`src/rtl/band_energy_accum.sv`:
```
// band_energy_accum: harmonic band energy, sum of Re^2 + Im^2 over bins am..bm.
// Fixed point is 32-bit sign-magnitude (Q15.16). Sign bits of the bins are ignored.
// Bins are read through a one-cycle-latency RAM port.
// Optional macro SATURATE_EN: square overflow or accumulator carry clamps the
// result to 0x7FFFFFFF and sets a sticky ovf flag. Without it the result wraps
// modulo 2^31 and ovf is tied to 0.
module band_energy_accum #(
    parameter int N      = 32,
    parameter int Q      = 16,
    parameter int ADDR_W = 8
) (
    input  logic              clk,
    input  logic              rst,
    input  logic              startacc,
    input  logic [ADDR_W-1:0] am,
    input  logic [ADDR_W-1:0] bm,
    output logic [ADDR_W-1:0] sw_addr,
    output logic              sw_rd,
    input  logic [N-1:0]      sw_re,
    input  logic [N-1:0]      sw_im,
    output logic [N-1:0]      energy,
    output logic              doneacc,
    output logic              ovf
);

    localparam int M  = N - 1;   // magnitude width
    localparam int P  = 2 * M;   // full product width
    localparam int SW = M + 2;   // three-term sum width

    typedef enum logic [2:0] {
        S_IDLE, S_INIT, S_CHECK, S_FETCH, S_WAIT, S_SQUARE, S_ACCUM, S_DONE
    } state_t;

    state_t            state_q, state_d;
    // k is one bit wider than a bin index so bm = all-ones terminates cleanly
    logic [ADDR_W:0]   k_q, k_d;
    logic [ADDR_W-1:0] bm_q, bm_d;
    logic [M-1:0]      acc_q, acc_d;
    logic [M-1:0]      sq_re_q, sq_re_d;
    logic [M-1:0]      sq_im_q, sq_im_d;
    logic [ADDR_W-1:0] sw_addr_q, sw_addr_d;
    logic              sw_rd_q, sw_rd_d;
    logic [N-1:0]      energy_q, energy_d;
    logic              done_q, done_d;

    logic [M-1:0]      mag_re, mag_im;
    logic [P-1:0]      prod_re, prod_im;
    logic [SW-1:0]     sum;

    assign mag_re  = M'(sw_re);
    assign mag_im  = M'(sw_im);
    assign prod_re = P'(mag_re) * P'(mag_re);
    assign prod_im = P'(mag_im) * P'(mag_im);
    assign sum     = SW'(acc_q) + SW'(sq_re_q) + SW'(sq_im_q);

`ifdef SATURATE_EN
    logic sq_ovf_q, sq_ovf_d;
    logic ovf_q, ovf_d;
    assign ovf = ovf_q;
`else
    assign ovf = 1'b0;
`endif

    assign sw_addr = sw_addr_q;
    assign sw_rd   = sw_rd_q;
    assign energy  = energy_q;
    assign doneacc = done_q;

    // Next-state and datapath updates; every register holds unless its state acts
    always_comb begin
        state_d   = state_q;
        k_d       = k_q;
        bm_d      = bm_q;
        acc_d     = acc_q;
        sq_re_d   = sq_re_q;
        sq_im_d   = sq_im_q;
        sw_addr_d = sw_addr_q;
        sw_rd_d   = sw_rd_q;
        energy_d  = energy_q;
        done_d    = done_q;
`ifdef SATURATE_EN
        sq_ovf_d  = sq_ovf_q;
        ovf_d     = ovf_q;
`endif
        case (state_q)
            S_IDLE: begin
                done_d = 1'b0;
                if (startacc) state_d = S_INIT;
            end
            S_INIT: begin
                acc_d   = '0;
                k_d     = {1'b0, am};
                bm_d    = bm;
`ifdef SATURATE_EN
                ovf_d   = 1'b0;
`endif
                state_d = S_CHECK;
            end
            S_CHECK: begin
                if (k_q <= {1'b0, bm_q}) state_d = S_FETCH;
                else                     state_d = S_DONE;
            end
            S_FETCH: begin
                sw_addr_d = k_q[ADDR_W-1:0];
                sw_rd_d   = 1'b1;
                state_d   = S_WAIT;
            end
            S_WAIT: begin
                sw_rd_d = 1'b0;
                state_d = S_SQUARE;
            end
            S_SQUARE: begin
                sq_re_d  = M'(prod_re >> Q);
                sq_im_d  = M'(prod_im >> Q);
`ifdef SATURATE_EN
                sq_ovf_d = (|(prod_re >> (Q + M))) | (|(prod_im >> (Q + M)));
`endif
                state_d  = S_ACCUM;
            end
            S_ACCUM: begin
`ifdef SATURATE_EN
                // Once clamped, the band stays clamped
                if (ovf_q || sq_ovf_q || (|(sum >> M))) begin
                    acc_d = '1;
                    ovf_d = 1'b1;
                end else begin
                    acc_d = M'(sum);
                end
`else
                acc_d   = M'(sum);
`endif
                k_d     = k_q + 1'b1;
                state_d = S_CHECK;
            end
            S_DONE: begin
                energy_d = {1'b0, acc_q};
                done_d   = 1'b1;
                state_d  = S_IDLE;
            end
            default: state_d = S_IDLE;
        endcase
    end

    // State and datapath registers; reset aborts any run in progress
    always_ff @(posedge clk or negedge rst) begin
        if (!rst) begin
            state_q   <= S_IDLE;
            k_q       <= '0;
            bm_q      <= '0;
            acc_q     <= '0;
            sq_re_q   <= '0;
            sq_im_q   <= '0;
            sw_addr_q <= '0;
            sw_rd_q   <= 1'b0;
            energy_q  <= '0;
            done_q    <= 1'b0;
`ifdef SATURATE_EN
            sq_ovf_q  <= 1'b0;
            ovf_q     <= 1'b0;
`endif
        end else begin
            state_q   <= state_d;
            k_q       <= k_d;
            bm_q      <= bm_d;
            acc_q     <= acc_d;
            sq_re_q   <= sq_re_d;
            sq_im_q   <= sq_im_d;
            sw_addr_q <= sw_addr_d;
            sw_rd_q   <= sw_rd_d;
            energy_q  <= energy_d;
            done_q    <= done_d;
`ifdef SATURATE_EN
            sq_ovf_q  <= sq_ovf_d;
            ovf_q     <= ovf_d;
`endif
        end
    end

endmodule

```
`config.mk`:
```
export PLATFORM = ihp-sg13g2
export DESIGN_NAME = band_energy_accum
export DESIGN_NICKNAME = d
export VERILOG_FILES = /design/src/rtl/band_energy_accum.sv
export SDC_FILE = /design/constraint.sdc
export NUM_CORES = 2
export LEC_CHECK = 0
export BUFFER_PORTS_ARGS = -buffer_cell sg13g2_buf_2
export CAP_MARGIN = 20
export CORE_ASPECT_RATIO = 0.8
export CORE_MARGIN = 25
export CORE_UTILIZATION = 55
export DETAILED_ROUTE_END_ITERATION = 8
export PLACE_DENSITY = 0.73
export SYNTH_ARGS = -nofsm -noshare
export SYNTH_HDL_FRONTEND = slang
export SYNTH_SLANG_ARGS = --single-unit
```
`constraint.sdc`:
```
create_clock -name clk -period 6.54 [get_ports clk]
set_input_delay 1.635 -clock clk [delete_from_list [all_inputs] [get_ports clk]]
set_output_delay 1.635 -clock clk [all_outputs]
set_load 0.05 [all_outputs]
```
==> results.md <==
- Worst setup timing slack at the placement stage: -0.275 ns
- Path type of the worst min-delay path: register to register
- Number of input and output port buffers inserted: between 100 and 150
- Synthesis warning total: 1
- GRT Metal2 Usage: 30.9%
- Final clock period utilization by the worst path: 97.5%
- Number of distinct library cells after synthesis: 42
- Most common library cells after synthesis: 1998 x sg13g2_xnor2_1, 1847 x sg13g2_nand2_1, 1462 x sg13g2_o21ai_1
- Mean instance size in the synthesized netlist: between 10 and 15 um^2
- Top cell type's share of synthesized area: around a fifth
- Setup CP Type: input port to register
- Area delta synth->final: 2.85%
- Total count of max-transition violations in the final report: 0
- N_taps: 0
- Final setup vio count: 0
- Number of buffers added to fix hold violations after cts: 0
- Data required time at the worst endpoint: 6.72 ns
- Startpoint class of the critical path: input port
- Kind of end point of the critical path: register
- CTS Buf Count: 49
- Main area contributors after synthesis: sg13g2_xnor2_1 19%, sg13g2_xor2_1 9.0%, sg13g2_nand2_1 8.9%
- Number of antenna violations at the first check in global routing: 0
- Placed wire-length estimate: 312 mm
- CTS H-tree depth: 5
- Router iterations before antenna repair: 6
- Cell chosen for the clock root: sg13g2_buf_16
- Least-Margin Pin Slew: about 0.6 ns
- Fraction of layout cells with a size suffix above 1: 5.64%
- Crit path launch: sw_re[3]
- Diodes inserted: 0
- Final Wtd Congestion: 0.570
- Cell with the most instances after synthesis: sg13g2_xnor2_1
- Tot GR Track Use: a little over an eighth
- Max incr delay on CP: about 0.21 ns
- Initial cell density of the core: 55.3%
- Hold wc startpoint: energy[2]
- Buffering stage count on the worst path with inverters included: 10
- Total number of clock tree sinks: about 150
- Max_cap viols: 0
- Number of max-fanout violations in the final report: 1
- Setup ws final: between 0.15 and 0.2 ns
- Die ar.: roughly 330000 um^2
- Crit path max-delay family: compound AO/OA/AOI/OAI gates
- Violations in the final reports: fanout limit
- Capture point of the critical path: sq_re_q[29]
- Top flip-flop cell by instance count after synthesis: sg13g2_dfrbpq_1
- Hold violation total from the final report: 0
- Register area share after synthesis: 5.03%
- Crit-path most repeated cell: sg13g2_xnor2_1
- CP max FO: 8
- Post-Syn Instances: 13800
- Worst reg2reg path depth: 29
- Setup repair after global routing missed its margin: yes
- Chip width: about 630 um
- Residual DRC count: 0
- Number of global-route vias before repair: ~87000
- Clock latency of the later-clocked register in the worst-skew pair: 0.30 ns
- Global-route wire length before repair: 559 mm
- DR vias: about 94000
- Total standard cell area after synthesis: 150000 um^2
- Most Crowded Layer GR: Metal2
- Vias per cell: ~6.5
- Post-layout minimum cycle time: 6.37 ns
- Row count: 123
- Maximum buffer depth of the clock tree: 3
- Largest net degree at the start of global routing: 17
- Slowest library cell on the worst path: sg13g2_a22oi_1
- Detailed-route wire length per cell: 25.3 um
- Final global-route overflow total: 0
- Source of the worst register-to-register timing path: sq_re_q[1]
- Number of storage elements in the synthesis netlist: roughly 150
- F_max: 0.157 GHz
- Register clock-pin slew on the reported worst setup and hold paths: ~0.02 ns
- Routing usage on Metal4: 0.604%
- GR Metal3 Demand/Resource: 23.2%
- Final standard cell utilization of the core: 56.9%
- Ports: 126
- DIE HEIGHT: between 500 and 600 um
- Register-to-register setup slack: 1.39 ns
- Cell type with the highest aggregate area in the netlist: sg13g2_xnor2_1
- Iteration-0 DRC Markers: about 7500
- Routed wire length: 367 mm
- End of the worst register-to-register path: acc_q[30]
- Remaining antenna violation count: 0
- Area of the core region: 271000 um^2
- Max transition margin: 76.1%
- Logic depth of the worst path, buffers included: 39
- Data arrival time at the worst-slack endpoint: about 6.6 ns
- Clock tree from TritonCTS: done
- Layout Nets: approximately 15000
- Run status: finished with violations
- Clock tree skew after final layout: 0.0223 ns
per-stage QoR:
| step | TNS [ns] | std cells | cell area [um^2] | hold slack [ns] |
|---|---|---|---|---|
| floorplan | 0 | 13800 | 150000 | 0.270 |
| global placement | -0.00778 | 14200 | 149000 | 0.274 |
| detailed placement | -1.44 | 14200 | 149000 | 0.277 |
| CTS | 0 | 14200 | 151000 | 0.284 |
| global route | -0.643 | 14500 | 154000 | 0.293 |
| finish | 0 | 14500 | 154000 | 0.281 |
tightest hold or removal path, cell delays in order (launching register included):
cell	delay, ns
sg13g2_dfrbpq_1	0.17
sg13g2_nand2_1	0.04
sg13g2_o21ai_1	0.04
cell families (layout without fill, tap and decap cells):
kind of cell	after synthesis	count (layout)	synth area share [%]
compound gates	3206	3206	21.4
xor+xnor	2927	2927	28.3
buf+inv	2224	2969	14.4
flops	154	154	5.03
mux	210	210	2.56
other cells	1	2	0.00484
simple gates	5047	5047	28.3
routing by layer:
layer	part of all wire, %	routed length (um)
Metal5	0.84	3090
Metal4	7.5	27400
Metal3	46	170000
Metal2	45	166000
cell type report:
cell class / count / area [um^2]
Sequential cell: 154 / 7540
Clock buffer: 49 / 2220
Inverter: 363 / 1990
Tie cell: 2 / 14.5
Clock inverter: 6 / 32.7
Fill cell: 16000 / 117000
Multi-Input combinational cell: 11400 / 121000
Timing Repair Buffer: 2551 / 21200
sequential cells by signal, indices dropped and copies added (netlist names):
name / flops
sw_addr: 8
sq_re_q: 31
sq_im_q: 31
doneacc: 1
energy: 31
acc_q: 31
bm_q: 8
state_q: 3
sw_rd: 1
k_q: 9
placed cells by master (no fill, tap or decap), types with 262 or more instances in the layout:
| cell | netlist | routed |
|---|---|---|
| sg13g2_xnor2_1 | 1998 | 1998 |
| sg13g2_buf_1 | 1122 | 1949 |
| sg13g2_nand2_1 | 1847 | 1810 |
| sg13g2_o21ai_1 | 1462 | 1462 |
| sg13g2_nor2_1 | 1066 | 1057 |
| sg13g2_xor2_1 | 929 | 929 |
| sg13g2_a21oi_1 | 836 | 816 |
| sg13g2_buf_2 | 332 | 461 |
| sg13g2_a21o_1 | 395 | 393 |
| sg13g2_and2_1 | 383 | 381 |
| sg13g2_inv_1 | 355 | 361 |
| sg13g2_a22oi_1 | 340 | 340 |
| sg13g2_or2_1 | 262 | 262 |
what timing repair did:
item	in CTS	in global routing
setup buffers	0	301
resized for setup	1	174
setup endpoints to repair	1	16
pin swaps	0	297
worst min-delay path by stage:
stage / endpoint / slack [ns] / depth (start not counted)
6_report: energy[2] / 0.28 / 2
5_1_grt: energy[25] / 0.29 / 2
4_1_cts: energy[2] / 0.28 / 2
3_5_place_dp: energy[2] / 0.28 / 2
3_3_place_gp: sw_addr[4] / 0.27 / 2
2_1_floorplan: sq_im_q[30] / 0.27 / 2
Power is not shown: default switching activity piles up to over one toggle a cycle in this logic, so the estimate is an artifact.
